===== config.mk =====
export PLATFORM = asap7
export DESIGN_NAME = jio_kbd
export DESIGN_NICKNAME = d
export VERILOG_FILES = /design/src/rtl/jio_pkg.sv /design/src/rtl/jio_fifo.sv /design/src/rtl/jio_kbd.sv
export SDC_FILE = /design/constraint.sdc
export NUM_CORES = 1
export LEC_CHECK = 0
export BUFFER_PORTS_ARGS = -buffer_cell BUFx4_ASAP7_75t_R
export CORE_AREA = 2 2 10.2 10.4
export CORNER = TC
export CTS_CLUSTER_SIZE = 28
export DETAILED_ROUTE_END_ITERATION = 8
export DIE_AREA = 0 0 12.2 12.4
export PLACE_DENSITY = 0.93
export REMOVE_ABC_BUFFERS = 1
export SLEW_MARGIN = 20
export SYNTH_ARGS = -nofsm -noshare
export SYNTH_HDL_FRONTEND = slang
export SYNTH_HIERARCHICAL = 1
export SYNTH_MINIMUM_KEEP_SIZE = 0
export SYNTH_SLANG_ARGS = --single-unit

===== constraint.sdc =====
# times in ps, capacitances in fF
create_clock -name CLK -period 1300 [get_ports CLK]
set_clock_uncertainty 15 [all_clocks]
set_input_delay 130 -clock CLK [delete_from_list [all_inputs] [get_ports CLK]]
set_output_delay 130 -clock CLK [all_outputs]
set_load 5 [all_outputs]

===== src/rtl/jio_pkg.sv =====
// Shared IO-protocol encodings, status-byte layout and device addresses for the JIO bus responders.
package jio_pkg;

  typedef enum logic {IO_DATA = 1'b0, IO_ADDR = 1'b1} io_da_e;
  typedef enum logic {IO_IN = 1'b0, IO_OUT = 1'b1} io_dir_e;

  localparam int STAT_NEMPTY = 0;
  localparam int STAT_FULL   = 1;
  localparam int STAT_OVF    = 2;
  localparam int STAT_CNT_LO = 4;

  localparam logic [7:0] DEV_TTY = 8'h00;
  localparam logic [7:0] DEV_KBD = 8'h01;

  function automatic logic [7:0] status_byte(input logic [4:0] count, input logic ovf,
                                             input logic full, input logic empty);
    logic [7:0] s;
    s = 8'h00;
    s[STAT_CNT_LO +: 4] = count[3:0];
    s[STAT_OVF]         = ovf;
    s[STAT_FULL]        = full;
    s[STAT_NEMPTY]      = ~empty;
    return s;
  endfunction

endpackage


===== src/rtl/jio_fifo.sv =====
// Byte FIFO for the keyboard responder; head is a combinational view of the oldest entry.
// Push while full and pop while empty are ignored; simultaneous push/pop keeps count.
module jio_fifo #(
  parameter int DEPTH = 4,
  parameter int W     = 8
) (
  input  logic         CLK,
  input  logic         reset,
  input  logic         i_push,
  input  logic [W-1:0] i_push_dat,
  input  logic         i_pop,
  output logic [W-1:0] o_head,
  output logic [4:0]   o_count,
  output logic         o_empty,
  output logic         o_full
);

  localparam int AW = (DEPTH > 1) ? $clog2(DEPTH) : 1;

  logic [W-1:0]  r_mem [DEPTH];
  logic [AW-1:0] r_wptr;
  logic [AW-1:0] r_rptr;
  logic [4:0]    r_count;
  logic          w_do_push;
  logic          w_do_pop;

  assign o_empty   = (r_count == 5'd0);
  assign o_full    = (r_count == 5'(DEPTH));
  assign o_count   = r_count;
  assign o_head    = r_mem[r_rptr];
  assign w_do_push = i_push & ~o_full;
  assign w_do_pop  = i_pop & ~o_empty;

  // DEPTH is a power of two, so pointer overflow is the wrap.
  always_ff @(posedge CLK or posedge reset) begin
    if (reset) begin
      r_wptr  <= '0;
      r_rptr  <= '0;
      r_count <= 5'd0;
    end else begin
      if (w_do_push) r_wptr <= r_wptr + 1'b1;
      if (w_do_pop)  r_rptr <= r_rptr + 1'b1;
      case ({w_do_push, w_do_pop})
        2'b10:   r_count <= r_count + 5'd1;
        2'b01:   r_count <= r_count - 5'd1;
        default: r_count <= r_count;
      endcase
    end
  end

  always_ff @(posedge CLK) begin
    if (w_do_push) r_mem[r_wptr] <= i_push_dat;
  end

endmodule


===== src/rtl/jio_kbd.sv =====
// Keyboard IO responder: selectable by address, queues strobed key bytes, returns them on data reads.
// Optional status byte / sticky overflow flag built only with JIO_KBD_STATUS_EN defined.
module jio_kbd
  import jio_pkg::*;
#(
  parameter logic [7:0] DEV_ADDR = DEV_KBD,
  parameter int         DEPTH    = 4
) (
  input  logic       CLK,
  input  logic       reset,
  input  logic [7:0] bus_in,
  input  logic       io_s,
  input  logic       io_e,
  input  logic       io_da,
  input  logic       io_io,
  input  logic [7:0] key_data,
  input  logic       key_strobe,
  output logic [7:0] bus_out,
  output logic       key_ready
);

  logic       r_io_s_d;
  logic [7:0] r_dev_addr;
  logic       r_ks_s1;
  logic       r_ks_s2;
  logic       r_ks_s3;
  logic       r_data_pend;
  logic       w_sel;
  logic       w_push;
  logic       w_pop;
  logic       w_data_rd;
  logic [7:0] w_head;
  logic [4:0] w_count;
  logic       w_empty;
  logic       w_full;

  assign w_sel     = (r_dev_addr == DEV_ADDR);
  assign w_push    = r_ks_s2 & ~r_ks_s3;
  assign w_data_rd = io_e && w_sel && (io_da == IO_DATA) && (io_io == IO_IN);
  // A read is consumed on the first clock that sees io_e low after it was seen.
  assign w_pop     = r_data_pend & ~io_e;
  assign key_ready = (w_count != 5'd0);

  always_ff @(posedge CLK or posedge reset) begin
    if (reset) begin
      r_io_s_d    <= 1'b0;
      r_dev_addr  <= 8'h00;
      r_ks_s1     <= 1'b0;
      r_ks_s2     <= 1'b0;
      r_ks_s3     <= 1'b0;
      r_data_pend <= 1'b0;
    end else begin
      r_io_s_d <= io_s;
      if (io_s && !r_io_s_d && (io_da == IO_ADDR) && (io_io == IO_OUT))
        r_dev_addr <= bus_in;
      r_ks_s1 <= key_strobe;
      r_ks_s2 <= r_ks_s1;
      r_ks_s3 <= r_ks_s2;
      if (w_data_rd)   r_data_pend <= 1'b1;
      else if (!io_e)  r_data_pend <= 1'b0;
    end
  end

  jio_fifo #(.DEPTH(DEPTH), .W(8)) u_fifo (
    .CLK        (CLK),
    .reset      (reset),
    .i_push     (w_push & ~w_full),
    .i_push_dat (key_data),
    .i_pop      (w_pop),
    .o_head     (w_head),
    .o_count    (w_count),
    .o_empty    (w_empty),
    .o_full     (w_full)
  );

`ifdef JIO_KBD_STATUS_EN
  logic       r_stat_pend;
  logic       r_ovf;
  logic       w_stat_rd;
  logic [7:0] w_status;

  assign w_stat_rd = io_e && w_sel && (io_da == IO_ADDR) && (io_io == IO_IN);
  assign w_status  = status_byte(w_count, r_ovf, w_full, w_empty);

  // A new overflow on the clearing clock wins so no drop goes unreported.
  always_ff @(posedge CLK or posedge reset) begin
    if (reset) begin
      r_stat_pend <= 1'b0;
      r_ovf       <= 1'b0;
    end else begin
      if (w_stat_rd)  r_stat_pend <= 1'b1;
      else if (!io_e) r_stat_pend <= 1'b0;
      if (w_push && w_full)          r_ovf <= 1'b1;
      else if (r_stat_pend && !io_e) r_ovf <= 1'b0;
    end
  end

  always_comb begin
    bus_out = 8'h00;
    if (w_data_rd && !w_empty) bus_out = w_head;
    else if (w_stat_rd)        bus_out = w_status;
  end
`else
  always_comb begin
    bus_out = 8'h00;
    if (w_data_rd && !w_empty) bus_out = w_head;
  end
`endif

endmodule


Word-level counts from Yosys, hierarchy flattened
Memory sizes are Yosys's and may differ from the RTL's.
Cells that the tools add are included.

word-level totals
  input bits = 23
  memories kept = 1
  logic and storage cells = 48
  bits in writable memories = 32
  register bits after elaboration = 22
  output and inout bits = 9
  latch bits = 0
  bits in read-only memories = 0

operators by class
  equality and inequality tests = 5
  $lt $le $gt $ge = 0
  add/subtract/negate cells = 4
  mux-type cells = 6
  reduce and logical (&&, ||, !) cells = 12
  bitwise gates (word level) = 11
  multipliers = 0
  div/mod/pow operators = 0
  shifts and indexed selects = 0

memory list
  name          words  width  rd ports  clocked after memory_dff  wr ports  RTL line        source
  u_fifo.r_mem  4      8      1         0                         1         jio_fifo.sv:20  logic [W-1:0] r_mem [DEPTH];

operator list
  cell                 number
  $pmux 5 s2           1
  $eq 8x1->1 const B   1
  $mux 8               1
  $logic_and 1x1->1    7
  $not 1->1            6
  $add 5x1->5 const B  1
  $and 1x1->1          5
  $eq 5x3->1 const B   1
  $logic_not 5->1      1
  $reduce_bool 5->1    1
  $sub 5x1->5 const B  1
  $add 2x1->2 const B  2
  $mux 1               4
  $eq 2x1->1 const B   1
  $eq 2x2->1 const B   1
  $logic_not 1->1      2
  $ne 2x1->1 const B   1
  $reduce_bool 2->1    1

Longest topological paths before layout
  depth after elaboration = 6
  mapped depth = 16
  gate-level depth less buffers = 14

Cells and area by module
Netlist, hierarchy kept.

by module, submodules not included
  module    cells each  sequential area each (µm²)  area an instance (µm²)  times used
  jio_fifo  247         12.743                      32.222                  1
  jio_kbd   66          4.928                       9.302                   1

Worst setup path after synthesis
OpenSTA, ideal clock, no wires.

  path kind = flip-flop to flip-flop
  start point = reg u_fifo.r_count[0], in the netlist u_fifo/o_count[0]
  end point = reg u_fifo.r_count[3], in the netlist u_fifo/o_count[3]
  path slack = 768.2 ps
  library setup time = 26.8 ps
  arrival time = 490.0 ps
  path buffers = 2
  data required time = 1258.2 ps
  cell stages (with the launch flop) = 17
  period minus slack after synthesis = 531.8 ps
  path through = DFFASRHQNx1 AND4x2 BUFx6f AND2x4 INVx1 AND3x1 INVx1 BUFx6f NOR2x1 NOR2x1 FAx1 INVx1 FAx1 INVx1 OR4x2 OA211x2 XNOR2x1

between the ends
  word-level cells in the longest chain between the ends = 6
  elaborated cells on any way between the ends = 13
  those cells by class = add/sub (2); eq/ne (3); mux (1); bitwise (5); reduce/logical (2)

RTL lines
  what                                                    RTL line                       source
  from (decl)                                             jio_fifo.sv:23                 logic [4:0] r_count;
  from (signal assigned)                                  jio_fifo.sv:44                 2'b10: r_count <= r_count + 5'd1;
  from (signal assigned)                                  jio_fifo.sv:45                 2'b01: r_count <= r_count - 5'd1;
  from (signal assigned)                                  jio_fifo.sv:46                 default: r_count <= r_count;
  $eq 5x3->1 (*)                                          jio_fifo.sv:28                 assign o_full = (r_count == 5'(DEPTH));
  via w_full                                              jio_kbd.sv:35                  logic w_full;
  $not 1->1 (*)                                           jio_fifo.sv:31, jio_kbd.sv:67
  $and 1x1->1                                             jio_kbd.sv:67                  .i_push (w_push & ~w_full),
  $and 1x1->1 (*)                                         jio_fifo.sv:31                 assign w_do_push = i_push & ~o_full;
  $eq 2x1->1 / $eq 2x2->1 (equally long branches)         jio_fifo.sv:43                 case ({w_do_push, w_do_pop})
  $pmux 5 s2 / $reduce_bool 2->1 (equally long branches)  -

The timed path passes the listed nets; every way through them passes the cells marked *.
A chain may end at the register's enable or synchronous reset.

Worst setup path after layout
  start point = reg u_fifo.r_count[2], in the netlist u_fifo/o_count[2]
  end point = reg u_fifo.r_count[3], in the netlist u_fifo/o_count[3]

Same word-level chain as after synthesis.

==> results.txt <==
The flow ran to the end, and the final reports show no timing, DRC or antenna violations. Upper clock frequency limit: 1680 MHz. The analysis attributes to cell leakage a power of 0.0353 uW. The tools report the distinct cell type count of the synthesized netlist as 41. Critical path startpoint category: a flop. The run gives 57 as the number of design-rule violations left by the first detailed-router iteration. Across the VDD grid, the largest voltage drop is 0.00104 V. The post-route DRC violation count was 0; the final standard cell utilization of the core was 71.5%. Summed over all layers, the global routing overflow is 0.

Path class of the lowest-slack min-delay path: reg -> reg. The critical path is of the reg -> reg type. The design draws 204 uW. Counting every sink on the clock net gives 54.

Data on the critical path is required at its endpoint by 1329 ps. Dividing the final minimum period by the clock period gives 45.7%. The synthesized netlist occupies a cell area of 41.5 um2. Post-detailed-route count of antenna-violating nets: 0. Relative to the synthesized area, the layout overhead comes to 13.0%. Buffers inserted during clock tree synthesis total 5.

For this design the ratio of total power to cell area is 4350 nW/um2. The initialized floorplan defines 30 standard-cell rows. The post-layout minimum cycle time is 594 ps, and the layout cell share with drive strength beyond 1 is 35.0%. The number of top-level pins is 32, and the count of final max-slew check failures is 0. The clock input transition at the sequential cells of the worst setup and hold paths works out to 48 ps.

The minimum setup slack in the final design was 706 ps. The deepest clock path buffer count is 2, and the average footprint of a synthesized cell is 0.133 um2. The largest individual stage delay along the critical path comes from the cell DFFASRHQNx1_ASAP7_75t_R. At the end of routability-driven placement, the weighted congestion stood at 0.551. The portion of the post-synthesis area used by sequential elements was 42.6%. The number of register bits inferred by synthesis is 54.

The later pin in the worst-skew pair is clocked with a latency of 58 ps. Setup repair after global routing left no endpoint under its margin. The tools report the initial cell density of the core as 63.3%. Of all nets on the critical path, the largest fanout is 12. Prior to clock tree synthesis, the placed netlist has a worst setup slack of 708 ps. The routed layout has 2,642 vias.

In this design, the stage delay of the slowest critical-path cell is 101 ps. The number of H-tree branching levels came out at 2. Summed over all nets, the half-perimeter wirelength after detailed placement is 535 um.

The finished layout holds 420 standard cells, fillers aside. During synthesis, Yosys emitted a total of 33 warnings. Summed over all failing endpoints, the final setup total negative slack is 0 ps.

At the pin with the least slew margin, the transition time is 215 ps. The die area came out at 151 um2. The die is 12.4 um tall.

TritonCTS built the clock tree. Gates resized during post-CTS repair numbered 0. Across every metal layer, demand over resource in global routing totals 5.73%. In this run the standard cell core region covers 65.6 um2. Max-cap violations in this run came to 0.

Cell repeated most along the worst path: INVx1_ASAP7_75t_R. The total routed wirelength was 697 um. The share of synthesized registers carrying an async set or reset came out at 40.7%. Dividing the detail-routed wire length by the instance count gives 1.66 um.

The root buffer cell was BUFx2_ASAP7_75t_R. The logs give 1170 um for the first-pass GRT wire length and 412 for the total instance count after detailed placement. The count of endpoints failing hold in the final timing report is 0, and the M3 wirelength from detailed routing is 353 um. Fill cells in the final layout number 352. The relative slew slack was 32.9%; the count of endpoints failing setup in the final report was 0. Buffers added to address setup during post-CTS repair amount to 0. The routed via count divided by cell count was 6.29; the largest net degree at the start of global routing was 22. Buffers inserted to repair hold after CTS numbered 0. The most used flip-flop cell after synthesis is DFFHQNx1_ASAP7_75t_R. In the final design database the tool counted 384 nets. For this block, wires on M2 add up to 254 um. Traced cell by cell, the critical path runs through INVx2 > AND2x4 > INVx1 > AND3x1 > INVx1 > NOR2x1 > NOR2x1 > FAx1 > INVx1 > FAx1 > INVx1 > OR4x2 > OA211x2 > XNOR2x1. The x dimension of the die is 12.2 um. The port buffer count was 31. The type of destination of the critical path was a flop. For the worst setup path, the data arrival time is 622 ps. The number of antenna diodes in the final layout is 0. The tools report the number of optimization iterations in the first detailed-route pass as 2.

Gate count of the mapped netlist: 313. The tools report the number of global-route vias before repair as 2,617. Summed over all nets, wire length on M4 after detailed routing comes to 71 um.
==> cell usage after synthesis, types with 6 or more instances <==
library cell / number / share of area, %
INVx1_ASAP7_75t_R: 54 / 5.7
AOI21x1_ASAP7_75t_R: 8 / 2.2
NOR2x1_ASAP7_75t_R: 13 / 2.7
OA21x2_ASAP7_75t_R: 35 / 8.6
OA211x2_ASAP7_75t_R: 11 / 3.1
OR3x1_ASAP7_75t_R: 11 / 2.3
XNOR2x2_ASAP7_75t_R: 6 / 2.3
NAND2x1_ASAP7_75t_R: 30 / 6.3
AO21x1_ASAP7_75t_R: 25 / 5.3
DFFHQNx1_ASAP7_75t_R: 32 / 22
AND3x2_ASAP7_75t_R: 8 / 2.0
OR2x2_ASAP7_75t_R: 9 / 1.9
DFFASRHQNx1_ASAP7_75t_R: 22 / 20
==> through the flow <==
| stage | instance area [um2] | hold WS, ps |
|---|---|---|
| floorplan | 41.1 | 31.6 |
| global placement | 46.1 | 32.5 |
| detailed placement | 46.1 | 33.4 |
| CTS | 46.9 | 25.3 |
| global route | 46.9 | 27.6 |
| finish | 46.9 | 27.1 |
==> final cells by class <==
type	instances	area (um2)	area share, %
clock buffer	7	0.714	1.52
clock inverter	1	0.102	0.218
inverter	55	2.42	5.16
multi-input combinational	189	20.0	42.7
sequential	54	17.7	37.7
tap	60	1.75	3.73
tie	22	0.962	2.05
timing repair buffer	32	3.25	6.93
==> layer usage <==
layer	vias to the layer above	global-route usage, %	share of wire, %
M4	12	2.22	10
M3	136	12.6	51
M6	0	0	0
M1	1091	-	-
M2	1403	11.5	36
M5	0	1.34	2.4
M7	-	0	0
==> logic make-up (layout without fill, tap and decap cells) <==
logic type	after synthesis	after routing	share of synthesized area, %
AOI/OAI and AO/OA	89	89	23.3
xor gates and xnor gates	8	8	3.13
adders and majority gates	2	2	0.983
buffers and inverters	68	95	8.95
DFF	54	54	42.6
other	2	22	0.211
and+or+nand+nor	90	90	20.9
==> cells in the final DEF (no fill, tap or decap), drive strengths merged <==
cell type	count
INV	56
BUF	39
OA21	35
DFFHQN	32
NAND2	30
AO21	25
DFFASRHQN	22
TIEHI	22
NOR2	14
OR3	11
OA211	11
OR2	9
AND3	9
AOI21	8
XNOR2	7
AND4	6
AND2	4
AO211	3
OR4	3
OR5	2
OA22	2
FA	2
AND5	1
AO32	1
AO22	1
AOI211	1
NAND3	1
OAI21	1
AO221	1
XOR2	1
==> sequential cells by signal (all words and copies together) (netlist names) <==
name	flops
u_fifo/o_count	5
r_io_s_d	1
u_fifo/r_mem	32
r_ks_s2	1
r_dev_addr	8
r_ks_s3	1
u_fifo/r_rptr	2
r_ks_s1	1
r_data_pend	1
u_fifo/r_wptr	2
==> final timing paths <==
| kind | from | endpoint | slack, ps | depth (start not counted) |
|---|---|---|---|---|
| max | u_fifo/o_count[2] | u_fifo/o_count[3] | 706 | 14 |
| min | r_ks_s1 | r_ks_s2 | 27 | 1 |
| max reg2reg | u_fifo/o_count[2] | u_fifo/o_count[3] | 706 | 14 |
| min reg2reg | r_ks_s1 | r_ks_s2 | 27 | 1 |
| max in group asynchronous | reset | r_dev_addr[5] | 1163 | 2 |
| min in group asynchronous | reset | u_fifo/o_count[4] | 72 | 2 |
==> critical path: cells and delay by family (launching register included) <==
| kind | cells | cell delay, ps |
|---|---|---|
| and+or+nand+nor | 5 | 186 |
| xor gates and xnor gates | 1 | 13 |
| AOI/OAI and AO/OA | 1 | 40 |
| adders and majority gates | 2 | 79 |
| DFF | 1 | 101 |
| buffers and inverters | 5 | 143 |
==> report_power, final <==
group	leakage [uW]	internal, uW	total, uW	switching, uW
combinational	0.0230	44.3	77.1	32.8
clock	0.000946	9.64	25.1	15.4
sequential	0.0113	81.1	102	21.0
(Power assumes the default switching activity.)
